File: src/rtl/alu_cmd_issuer.sv
// Issues packed ALU commands under valid/ready and checks the in-order results
// against a locally computed expected value held in a small scoreboard.
module alu_cmd_issuer #(
  parameter int DEPTH = 4,
  parameter int CNT_W = 16
) (
  input  logic             i_clk,
  input  logic             i_reset,
  input  logic             i_req_valid,
  output logic             o_req_ready,
  input  logic [3:0]       i_req_data1,
  input  logic [3:0]       i_req_data2,
  input  logic [1:0]       i_req_op,
  output logic             o_cmd_valid,
  input  logic             i_cmd_ready,
  output logic [9:0]       o_cmd_data,
  input  logic             i_rsp_valid,
  input  logic [8:0]       i_rsp_result,
  output logic             o_out_valid,
  input  logic             i_out_ready,
  output logic [8:0]       o_out_result,
  output logic [8:0]       o_out_expected,
  output logic [1:0]       o_out_op,
  output logic             o_out_mismatch,
  input  logic             i_flush,
  output logic             o_flush_done,
  output logic             o_err_unexpected,
  output logic [CNT_W-1:0] o_cmd_count,
  output logic [CNT_W-1:0] o_mismatch_count
);

  localparam int PW = $clog2(DEPTH);
  localparam logic [PW:0] FULL = (PW + 1)'(DEPTH);

  typedef enum logic [1:0] {RUN, DRAIN, IDLE} state_t;

  state_t           r_state;
  state_t           w_next_state;
  logic [PW-1:0]    r_tail;
  logic [PW-1:0]    r_rsp_ptr;
  logic [PW-1:0]    r_head;
  logic [PW:0]      r_occ;
  logic [PW:0]      r_issued;
  logic [1:0]       r_op  [DEPTH];
  logic [8:0]       r_exp [DEPTH];
  logic [8:0]       r_res [DEPTH];
  logic [DEPTH-1:0] r_done;
  logic             r_cmd_valid;
  logic [9:0]       r_cmd_data;
  logic             r_err;
  logic [CNT_W-1:0] r_cmd_count;
  logic [CNT_W-1:0] r_mis_count;

  logic       w_acc;
  logic       w_cmd_hs;
  logic       w_rsp_ok;
  logic       w_out_hs;
  logic       w_drain_done;
  logic [8:0] w_exp;

  // Readiness uses registered occupancy only, so a same-cycle free never opens a slot.
  assign o_req_ready  = !i_reset && (r_state == RUN) && (r_occ < FULL) &&
                        (!r_cmd_valid || i_cmd_ready);
  assign w_acc        = i_req_valid && o_req_ready;
  assign w_cmd_hs     = r_cmd_valid && i_cmd_ready;
  assign w_rsp_ok     = i_rsp_valid && (r_issued != '0);
  assign o_out_valid  = r_done[r_head];
  assign w_out_hs     = o_out_valid && i_out_ready;
  assign w_drain_done = (r_occ == '0) && !r_cmd_valid;

  assign o_out_result     = r_res[r_head];
  assign o_out_expected   = r_exp[r_head];
  assign o_out_op         = r_op[r_head];
  assign o_out_mismatch   = o_out_result != o_out_expected;
  assign o_cmd_valid      = r_cmd_valid;
  assign o_cmd_data       = r_cmd_data;
  assign o_err_unexpected = r_err;
  assign o_cmd_count      = r_cmd_count;
  assign o_mismatch_count = r_mis_count;

  always_comb begin
    w_exp = '0;
    case (i_req_op)
      2'd0:    w_exp = {4'b0, {1'b0, i_req_data1} + {1'b0, i_req_data2}};
      2'd1:    w_exp = {5'b0, i_req_data1} - {5'b0, i_req_data2};
      2'd2:    w_exp = {1'b0, {4'b0, i_req_data1} * {4'b0, i_req_data2}};
      default: w_exp = (i_req_data2 == 4'd0) ? 9'h1FF : {5'b0, i_req_data1 / i_req_data2};
    endcase
  end

  always_comb begin
    w_next_state = r_state;
    o_flush_done = 1'b0;
    case (r_state)
      RUN:     if (i_flush) w_next_state = DRAIN;
      DRAIN: begin
        if (w_drain_done) begin
          o_flush_done = !i_reset;
          w_next_state = IDLE;
        end
      end
      IDLE:    if (!i_flush) w_next_state = RUN;
      default: w_next_state = RUN;
    endcase
  end

  always_ff @(posedge i_clk) begin
    if (i_reset) r_state <= RUN;
    else         r_state <= w_next_state;
  end

  always_ff @(posedge i_clk) begin
    if (i_reset) begin
      r_cmd_valid <= 1'b0;
      r_cmd_data  <= '0;
    end else if (w_acc) begin
      r_cmd_valid <= 1'b1;
      r_cmd_data  <= {i_req_op, i_req_data2, i_req_data1};
    end else if (w_cmd_hs) begin
      r_cmd_valid <= 1'b0;
      r_cmd_data  <= '0;
    end
  end

  // Allocation, result capture and free never target the same entry in one cycle.
  always_ff @(posedge i_clk) begin
    if (i_reset) begin
      r_tail    <= '0;
      r_rsp_ptr <= '0;
      r_head    <= '0;
      r_done    <= '0;
      for (int i = 0; i < DEPTH; i++) begin
        r_op[i]  <= '0;
        r_exp[i] <= '0;
        r_res[i] <= '0;
      end
    end else begin
      if (w_acc) begin
        r_op[r_tail]   <= i_req_op;
        r_exp[r_tail]  <= w_exp;
        r_done[r_tail] <= 1'b0;
        r_tail         <= r_tail + 1'b1;
      end
      if (w_rsp_ok) begin
        r_res[r_rsp_ptr]  <= i_rsp_result;
        r_done[r_rsp_ptr] <= 1'b1;
        r_rsp_ptr         <= r_rsp_ptr + 1'b1;
      end
      if (w_out_hs) begin
        r_done[r_head] <= 1'b0;
        r_head         <= r_head + 1'b1;
      end
    end
  end

  always_ff @(posedge i_clk) begin
    if (i_reset) begin
      r_occ       <= '0;
      r_issued    <= '0;
      r_err       <= 1'b0;
      r_cmd_count <= '0;
      r_mis_count <= '0;
    end else begin
      if (w_acc && !w_out_hs)      r_occ <= r_occ + 1'b1;
      else if (!w_acc && w_out_hs) r_occ <= r_occ - 1'b1;
      if (w_cmd_hs && !w_rsp_ok)      r_issued <= r_issued + 1'b1;
      else if (!w_cmd_hs && w_rsp_ok) r_issued <= r_issued - 1'b1;
      if (i_rsp_valid && (r_issued == '0)) r_err <= 1'b1;
      if (w_cmd_hs && (r_cmd_count != '1)) r_cmd_count <= r_cmd_count + 1'b1;
      if (w_out_hs && o_out_mismatch && (r_mis_count != '1))
        r_mis_count <= r_mis_count + 1'b1;
    end
  end

endmodule

File: config.mk
export PLATFORM = ihp-sg13g2
export DESIGN_NAME = alu_cmd_issuer
export DESIGN_NICKNAME = d
export VERILOG_FILES = /design/src/rtl/alu_cmd_issuer.sv
export SDC_FILE = /design/constraint.sdc
export NUM_CORES = 1
export LEC_CHECK = 0
export BUFFER_PORTS_ARGS = -buffer_cell sg13g2_buf_2
export CAP_MARGIN = 30
export CELL_PAD_IN_SITES_DETAIL_PLACEMENT = 0
export CELL_PAD_IN_SITES_GLOBAL_PLACEMENT = 1
export CORE_MARGIN = 22
export CORE_UTILIZATION = 25
export DETAILED_ROUTE_END_ITERATION = 10
export PLACE_DENSITY = 0.6
export SKIP_CTS_REPAIR_TIMING = 1
export SLEW_MARGIN = 40
export SYNTH_ARGS = -nofsm -noshare
export SYNTH_HDL_FRONTEND = slang
export SYNTH_SLANG_ARGS = --single-unit
File: constraint.sdc
create_clock -name i_clk -period 2.3 [get_ports i_clk]
set_input_delay 0.46 -clock i_clk [delete_from_list [all_inputs] [get_ports i_clk]]
set_output_delay 0.46 -clock i_clk [all_outputs]
set_load 0.01 [all_outputs]
Word-level counts from Yosys, hierarchy flattened:

Memory sizes are Yosys's and may differ from the RTL's. A register that Yosys moved wholly into a read port is not among the register bits.
Index checks and enable logic that the tools add are counted.

* $add $sub $neg: 11
* div/mod/pow operators: 1
* bitwise gates (word level): 5
* equality and inequality tests: 10
* reduce and logical (&&, ||, !) cells: 39
* mux-type cells: 52
* multipliers: 1
* magnitude comparators: 7

Operators with widths (count)
* $add 16x1->16 const B: 2
* $ne 16x16->1 const B: 2
* $mux 9: 3
* $pmux 9 s3: 1
* $mux 2: 13
* $mux 10: 2
* $mux 4: 5
* $logic_and 1x1->1: 19
* $mux 1: 19
* $reduce_or 9->1: 2
* $mux 3: 4
* $lt 2x3->1 const B: 3
* $ne 9x9->1: 1
* $and 4x4->4: 2
* $mul 4x4->8: 1
* $not 4->4: 2
* $add 2x1->2 const B: 3
* $add 3x1->3 const B: 2
* $demux 1 s2: 3
* $ge 2x1->1 const B: 3
* $logic_not 1->1: 6
* $logic_not 3->1: 2
* $ne 2x2->1 const B: 3
* $pmux 2 s3: 1
* other kinds (16): 22

* bits in writable memories: 80
* register bits: 62
* output and inout bits: 68
* word-level logic and storage cells: 141
* memories kept: 3

Memories
* r_exp: words 4, width 9, read ports 1, clocked after Yosys merged registers in 1, write ports 4, RTL line 45 `logic [8:0] r_exp [DEPTH];`
* r_res: words 4, width 9, read ports 1, clocked after Yosys merged registers in 1, write ports 4, RTL line 46 `logic [8:0] r_res [DEPTH];`
* r_op: words 4, width 2, read ports 1, clocked after Yosys merged registers in 1, write ports 4, RTL line 44 `logic [1:0] r_op [DEPTH];`

Logic depth before layout (Yosys ltp):

Gate-level depths: netlist (run 1).

* depth after elaboration: 13
* mapped depth: 12
* gate-level depth less buffers: 8

Least setup slack after synthesis (run 1):

No wires, ideal clock.

* path kind: input to register
* start: in i_req_data2[1]
* end: mem r_exp[2][5]
* path slack: 0.611 ns
* path buffers: 3
* stages on the path: 11
* arrival: 1.563 ns
* path through: buf_4 -> and4_1 -> a22oi_1 -> o21ai_1 -> buf_2 -> xor2_1 -> and2_1 -> or2_1 -> buf_4 -> mux2_1 -> nand3b_1

RTL lines
* from (decl): RTL line 12 `input logic [3:0] i_req_data2,`
* to (decl): RTL line 45

==> results of run 1 <==
[layer usage]
metal | vias to the layer above | part of all wire | routed length [µm] | track usage
Metal1 | 3743 | - | - | -
Metal2 | 3171 | 0.53 | 18300 | 0.131
Metal3 | 80 | 0.45 | 15600 | 0.0870
Metal4 | 0 | 0.014 | 492 | 0.000762
Metal5 | - | 0 | 0 | 0
[area by class of cell]
cell class / count / area (µm²)
inverters: 20 / 109
clock inverters: 16 / 87.1
fillers: 4120 / 42200
flip-flops and latches: 144 / 7060
clock buffers: 49 / 1500
tie cells: 144 / 1050
multi-input cells: 677 / 7250
repair buffers: 175 / 1500
[final timing paths]
| kind | from | to | slack (ns) | cells past startpoint |
|---|---|---|---|---|
| max | flip-flop | o_out_mismatch | 0.15 | 7 |
| min | i_rsp_result[5] | r_res[3][5] | 0.29 | 3 |
| max reg2reg | flip-flop | o_mismatch_count[3] | 0.31 | 11 |
| min reg2reg | r_exp[3][0] | r_exp[3][0] | 0.29 | 2 |
[flip-flops by register name (all words and copies together) (netlist names), 3 cells and up, named ones only]
| signal | count |
|---|---|
| r_res | 36 |
| r_issued | 3 |
| o_cmd_data | 10 |
| o_cmd_count | 16 |
| r_exp | 36 |
| r_done | 4 |
| r_occ | 3 |
| o_mismatch_count | 16 |
| r_op | 8 |
[power breakdown]
| part | switching, mW | total (mW) | internal, mW |
|---|---|---|---|
| sequential | 0.0850 | 3.69 | 3.61 |
| clock | 0.951 | 3.04 | 2.08 |
| combinational | 0.567 | 1.03 | 0.461 |
| total | 1.60 | 7.76 | 6.15 |
[kinds of logic after synthesis]
logic type | after synthesis | synth area share
AO/OA/AOI/OAI | 170 | 0.108
multiplexers | 38 | 0.0738
AND/OR/NAND/NOR | 409 | 0.235
XOR/XNOR | 60 | 0.0570
buffers and inverters | 101 | 0.0641
other | 1 | 0.000475
flip-flops | 144 | 0.461
[synth_stat cells, types with 12 or more instances]
master	n	area, µm²
or2_1	12	109
nor2_1	78	566
a21oi_1	87	789
nand4_1	13	142
nand3_1	31	281
nor2b_1	19	172
xnor2_1	30	435
dfrbpq_1	144	7050
mux4_1	22	838
buf_1	49	356
xor2_1	30	435
nand2_1	141	1020
nand2b_1	15	136
and2_1	14	127
mux2_1	16	290
nor3_1	22	200
o21ai_1	53	481
inv_1	20	109
nand3b_1	32	406
buf_2	16	145
[metrics by stage]
| step | utilization | worst slack [ns] | cell area, µm² |
|---|---|---|---|
| floorplan | - | 0.611 | 16300 |
| finish | 0.305 | 0.146 | 18600 |
| CTS | 0.305 | -0.0352 | 18500 |
| global route | 0.305 | 0.00606 | 18600 |
| global placement | 0.279 | 0.0632 | 17000 |
| detailed placement | 0.279 | 0.102 | 17000 |
[worst register-to-register path, delay by kind of cell (launching register included)]
kind,cells,stage delay [ns]
simple gates,4,0.43
mux,1,0.31
flops,1,0.27
xor+xnor,2,0.23
buf+inv,4,0.64
==> results_dict.tcl, run 1 <==
set metrics [dict create \
    nets 1237 \
    path_buf_inv 4 \
    slowest_stage "mux4_1" \
    synth_warnings 1 \
    grt_util_all_layers 0.0535 \
    drt-pass1-iter-count 5 \
    gp_congestion 0.511 \
    layout_commonest_cell "tiehi" \
    ys.flop_type "dfrbpq_1" \
    drv_fanout 1 \
    drive_above_1_share 0.136 \
    io_pins 94 \
    clk_pin_slew_ns 0.03 \
    worstSetupEndpointType "output pin" \
    hp-class "input port to flip-flop" \
    slew_headroom 0.865 \
    fin_crit_sh 0.936 \
    grt_pass1_vias 7316 \
    drt_iter0_markers 305 \
    n_tap_cell 0 \
    clockRootBuffer "buf_8" \
    crit_required_ns 1.84 \
    seq_area_frac_synth 0.461 \
    max_stage_delay_ns 0.31 \
    grt_pass1_wl_um 52100 \
    cap_violations 0 \
    cp_data_arrival_time_ns 1.69 \
    drv_slew 0 \
    dp.cells 1160 \
    netlist_area_mm2 0.0153 \
    drt-vias-per-instance 5.71 \
    drcViolationCount 0 \
    rows 65 \
    p_total_mw 7.76 \
    overflow 0 \
    ctsHtreeMaxLevel 5 \
    antenna_cells 0 \
    mostFrequentLayoutCells "tiehi (144), dfrbpq_1 (143), nand2_1 (141)" \
    synth_cell_types 38 \
    grt_max_degree 17 \
    drt_wl_total_um 34400 \
    powerDensity_mw_per_mm2 418 \
    final.setup_skew_ns 0.00934 \
    critical_path.max_fanout 8 \
    violations "fanout limit" \
    placeableCoreArea_mm2 0.0607 \
    whs_ns 0.287 \
    crit_type "flip-flop to output pin" \
    cts_tree "built" \
    tns_ns 0 \
    vdd_drop_max_mv 12.3 \
    p_leak_nw 2710 \
    dieWidth_um 291 \
    avgSynthCellArea_um2 16.6 \
    syn_to_final_growth_pct 21.3 \
    final_hold_viol_count 0 \
    fin_cells 1225 \
    avgRoutedWirePerCell_um 28.0 \
    ys_seq_elements 144 \
    die_h_um 291 \
    via_count 6994 \
    cp_cell_sequence "buf_8 -> buf_1 -> mux4_1 -> xor2_1 -> nor4_2 -> inv_1 -> buf_2" \
    crit_family "buffers and inverters" \
    die-area_mm2 0.0849 \
    synth_cells 923 \
    cts_sinks 144 \
    clock_latency_ns 0.37 \
    cts_buffers 49 \
    antenna_found_initial 0 \
    io_buffer_count 93 \
    worstMarginPinSlew_ns 0.338 \
    detailed_place_hpwl_um 26700 \
    fin_crit_ns 2.15 \
    fmax_mhz 464 \
    setup_viol 0 \
    initial_core_util 0.252 \
    status "finished with violations" \
    crit_path_start_kind "flip-flop" \
    final_antenna_net_count 0 \
    cts_max_path_buffers 3 \
    rsz0062_at_grt "false" \
]
No activity file was read; power rests on OpenSTA's default activity.
==> inputs of run 2 (changes only) <==
Settings changed: RECOVER_POWER from default to 25.
==> results_dict.tcl, run 2 (synthesis gave the netlist of run 1 again) <==
set metrics [dict create \
    nets 1237 \
    rsz0062_at_grt "false" \
    n_tap_cell 0 \
    crit_type "flip-flop to output pin" \
    slew_headroom 0.865 \
    whs_ns 0.287 \
    fin_crit_ns 2.15 \
    hold_start "i_rsp_result[5]" \
    cts_tree "built" \
    syn_to_final_growth_pct 20.8 \
    holdPathStages 3 \
    gp_congestion 0.511 \
    min_to "r_res[3][5]" \
    use_metal4 0.000762 \
    antenna_cells 0 \
    io_pins 94 \
    cts_sinks 144 \
    ctsHtreeMaxLevel 5 \
    r2r_end "o_mismatch_count[3]" \
    crit_path_start_kind "flip-flop" \
    crit_family "buffers and inverters" \
    fmax_mhz 464 \
    hp-class "input port to flip-flop" \
    clk_pin_slew_ns 0.03 \
    avgRoutedWirePerCell_um 28.0 \
    vdd_drop_max_mv 12.3 \
    grt_pass1_vias 7316 \
    overflow 0 \
    cp_cell_sequence "buf_8 -> buf_1 -> mux4_1 -> xor2_1 -> nor4_2 -> inv_1 -> buf_2" \
    cts_buffers 49 \
    crit_required_ns 1.84 \
    clockRootBuffer "buf_8" \
    drive_above_1_share 0.104 \
    drv_slew 0 \
    mostFrequentLayoutCells "tiehi (144), dfrbpq_1 (143), nand2_1 (141)" \
    route.metal3.wl_um 15600 \
    antenna_found_initial 0 \
    grt_max_degree 17 \
    r2r_setup_slack_ns 0.32 \
    drt-pass1-iter-count 4 \
    dieWidth_um 291 \
    global_route.usage.metal3 0.0870 \
    globalRoute.busiestLayer "Metal2" \
    cts_max_path_buffers 3 \
    cap_violations 0 \
    grt_util_all_layers 0.0535 \
    slowest_stage "mux4_1" \
    clock_latency_ns 0.37 \
    worstSetupEndpointType "output pin" \
    path_buf_inv 4 \
    wl_metal2_um 18200 \
    wl_metal4_um 517 \
    grtUsagemetal2 0.131 \
    violations "fanout limit" \
    rows 65 \
    drv_fanout 1 \
    fin_cells 1225 \
    p_leak_nw 2710 \
    drt_iter0_markers 306 \
    drcViolationCount 0 \
    detailed_place_hpwl_um 26700 \
    layout_commonest_cell "tiehi" \
    setup_viol 0 \
    dp.cells 1160 \
    powerDensity_mw_per_mm2 420 \
    worstMarginPinSlew_ns 0.338 \
    status "finished with violations" \
    die-area_mm2 0.0849 \
    grt_pass1_wl_um 52100 \
    final.setup_skew_ns 0.00940 \
    drt_wl_total_um 34300 \
    die_h_um 291 \
    initial_core_util 0.252 \
    placeableCoreArea_mm2 0.0607 \
    via_count 6998 \
    io_buffer_count 93 \
    reg.largest.list "r_exp x36, r_res x36" \
    drt-vias-per-instance 5.71 \
    cp_data_arrival_time_ns 1.69 \
    final_antenna_net_count 0 \
    rr_worst_depth 11 \
    final_hold_viol_count 0 \
    max_stage_delay_ns 0.31 \
    fin_crit_sh 0.936 \
    critical_path.max_fanout 8 \
]
[run 2: area by class of cell]
cell class / count / area, µm²
Tie cell: 144 / 1050
Multi-Input combinational cell: 677 / 7240
Clock buffer: 49 / 1500
Inverter: 20 / 109
Clock inverter: 16 / 87.1
Fill cell: 4136 / 42300
Timing Repair Buffer: 175 / 1430
Sequential cell: 144 / 7060
[run 2: worst reg2reg max path: stages, from the launching register on]
cell,delay [ns]
dfrbpq_2,0.27
buf_8,0.15
buf_1,0.14
mux4_1,0.31
xor2_1,0.11
nor4_2,0.07
buf_1,0.14
nor3_2,0.13
buf_1,0.21
nand4_1,0.17
xor2_1,0.12
nor2_1,0.05
[run 2: stage by stage]
| step | instance area, µm² | total power [mW] | utilization | setup TNS, ns | worst slack [ns] |
|---|---|---|---|---|---|
| CTS | 18500 | 7.84 | 0.305 | -0.0352 | -0.0352 |
| floorplan | 16300 | 4.45 | - | 0 | 0.611 |
| global placement | 17000 | 4.77 | 0.279 | 0 | 0.0632 |
| global route | 18500 | 8.05 | 0.304 | 0 | 0.00606 |
| finish | 18500 | 7.75 | 0.304 | 0 | 0.147 |
| detailed placement | 17000 | 4.77 | 0.279 | 0 | 0.102 |
[run 2: layer usage]
| layer | part of all wire | up-vias |
|---|---|---|
| Metal1 | - | 3739 |
| Metal2 | 0.53 | 3173 |
| Metal3 | 0.45 | 86 |
| Metal4 | 0.015 | 0 |
| Metal5 | 0 | - |
[run 2: how the worst max path moves through the flow]
stage	from	cells after the start	endpoint	slack (ns)
3_3_place_gp	i_req_data1[2]	11	r_exp[3][0]	0.06
2_1_floorplan	i_req_data2[1]	11	r_exp[2][5]	0.61
6_report	flip-flop	7	o_out_mismatch	0.15
4_1_cts	flip-flop	7	o_out_mismatch	-0.04
3_5_place_dp	i_req_data1[2]	11	r_exp[3][0]	0.10
5_1_grt	flip-flop	7	o_out_mismatch	0.006
[run 2: where the power goes]
group          switching, mW  internal (mW)
clock network          0.954           2.08
registers             0.0840           3.61
logic                  0.567          0.456
==> inputs of run 3 (changes only) <==
Settings changed: CORE_UTILIZATION 25 to 44, PLACE_DENSITY 0.6 to 0.88.
==> results_dict.tcl, run 3 (synthesis gave the netlist of run 1 again) <==
set metrics [dict create \
    status "finished with violations" \
    violations "fanout limit" \
    die-area_mm2 0.0531 \
    top_layer "Metal4" \
    clk_pin_slew_ns 0.03 \
    setup_viol 0 \
    mostFrequentLayoutCells "dfrbpq_1 (144), tiehi (144), nand2_1 (141)" \
    cp_data_arrival_time_ns 1.71 \
    grt_util_all_layers 0.0771 \
    drv_slew 0 \
    io_pins 94 \
    pre_cts_ws_ns 0.255 \
    final.fill_count 2017 \
    fin_crit_ns 2.17 \
    hp-class "input port to flip-flop" \
    io_buffer_count 93 \
    fin_crit_sh 0.942 \
    worstMarginPinSlew_ns 0.351 \
    rsz0062_at_grt "false" \
    drt_iter0_markers 368 \
    multiInputGateArea_mm2 0.00725 \
    drive_above_1_share 0.105 \
    whs_ns 0.289 \
    cts_buffers 49 \
    reg.largest.list "r_exp x36, r_res x36" \
    crit_path_start_kind "flip-flop" \
    wl_metal2_um 17100 \
    grt_max_degree 17 \
    p_leak_nw 1080 \
    avgRoutedWirePerCell_um 25.2 \
    clockRootBuffer "buf_8" \
    die_h_um 230 \
    initial_core_util 0.443 \
    cts_sinks 144 \
    grt_pass1_wl_um 48400 \
    utilization 0.537 \
    gp_congestion 0.522 \
    drt-vias-per-instance 5.70 \
    antenna_found_initial 0 \
    overflow 0 \
    rows 49 \
    syn_to_final_growth_pct 21.1 \
    vdd_drop_max_mv 6.45 \
    n_tap_cell 0 \
    final_hold_viol_count 0 \
    slew_headroom 0.860 \
    route.metal3.wl_um 13200 \
    final.setup_skew_ns 0.00735 \
    fmax_mhz 462 \
    tns_ns 0 \
    antenna_cells 0 \
    dp.cells 1167 \
    cts_tree "built" \
    crit_type "flip-flop to output pin" \
    via_count 7022 \
    r2r_setup_slack_ns 0.34 \
    nets 1244 \
    clock_latency_ns 0.37 \
    cap_violations 0 \
    dieWidth_um 230 \
    grt_pass1_vias 7162 \
    worstSetupEndpointType "output pin" \
    placeableCoreArea_mm2 0.0345 \
    drt_wl_total_um 31100 \
    powerDensity_mw_per_mm2 416 \
    final_antenna_net_count 0 \
    drv_fanout 1 \
    cts_max_path_buffers 3 \
    drt-pass1-iter-count 4 \
    fin_ws_ns 0.134 \
    detailed_place_hpwl_um 24000 \
    wl_metal4_um 722 \
    regArea_mm2 0.00705 \
    ctsHtreeMaxLevel 5 \
    critical_path.max_fanout 6 \
    crit_required_ns 1.84 \
    drcViolationCount 0 \
    fin_cells 1232 \
]
## run 3: changes by cell type in the layout (fill, tap and decap cells not counted), sizes merged
| cell | change |
|---|---|
| buf | +7 |
## run 3: final cells by class
class                   count  area share
multi-input cells         677       0.391
flip-flops and latches    144       0.381
clock buffers              49      0.0812
repair buffers            182      0.0794
tie cells                 144      0.0564
inverters                  20     0.00588
clock inverters            16     0.00470
## run 3: path summary, 6_finish.rpt
kind | from | endpoint | cells past startpoint
max | flip-flop | o_out_mismatch | 8
min | i_rsp_result[7] | r_res[2][7] | 3
max reg2reg | flip-flop | o_mismatch_count[3] | 12
min reg2reg | o_err_unexpected | o_err_unexpected | 2
## run 3: power by group
part           internal, mW  switching (mW)
logic                 0.458           0.564
registers              3.61          0.0795
clock network          2.08           0.920
## run 3: per-stage QoR
step / instance area, µm² / power [mW]
CTS: 18600 / 7.74
global placement: 17000 / 4.73
floorplan: 16300 / 4.45
finish: 18500 / 7.71
detailed placement: 17000 / 4.74
global route: 18500 / 7.97
## run 3: layer usage
metal,GRT usage,up-vias
Metal2,0.199,3173
Metal5,0,-
Metal4,0.0000819,0
Metal1,-,3748
Metal3,0.118,101
## run 3: critical path, stage by stage, from the launching register on
cell and delay [ns]:
dfrbpq_1 0.18, buf_4 0.12, buf_1 0.20, mux4_1 0.31
xnor2_1 0.09, nand4_1 0.14, nor4_2 0.13, inv_1 0.08
buf_2 0.09
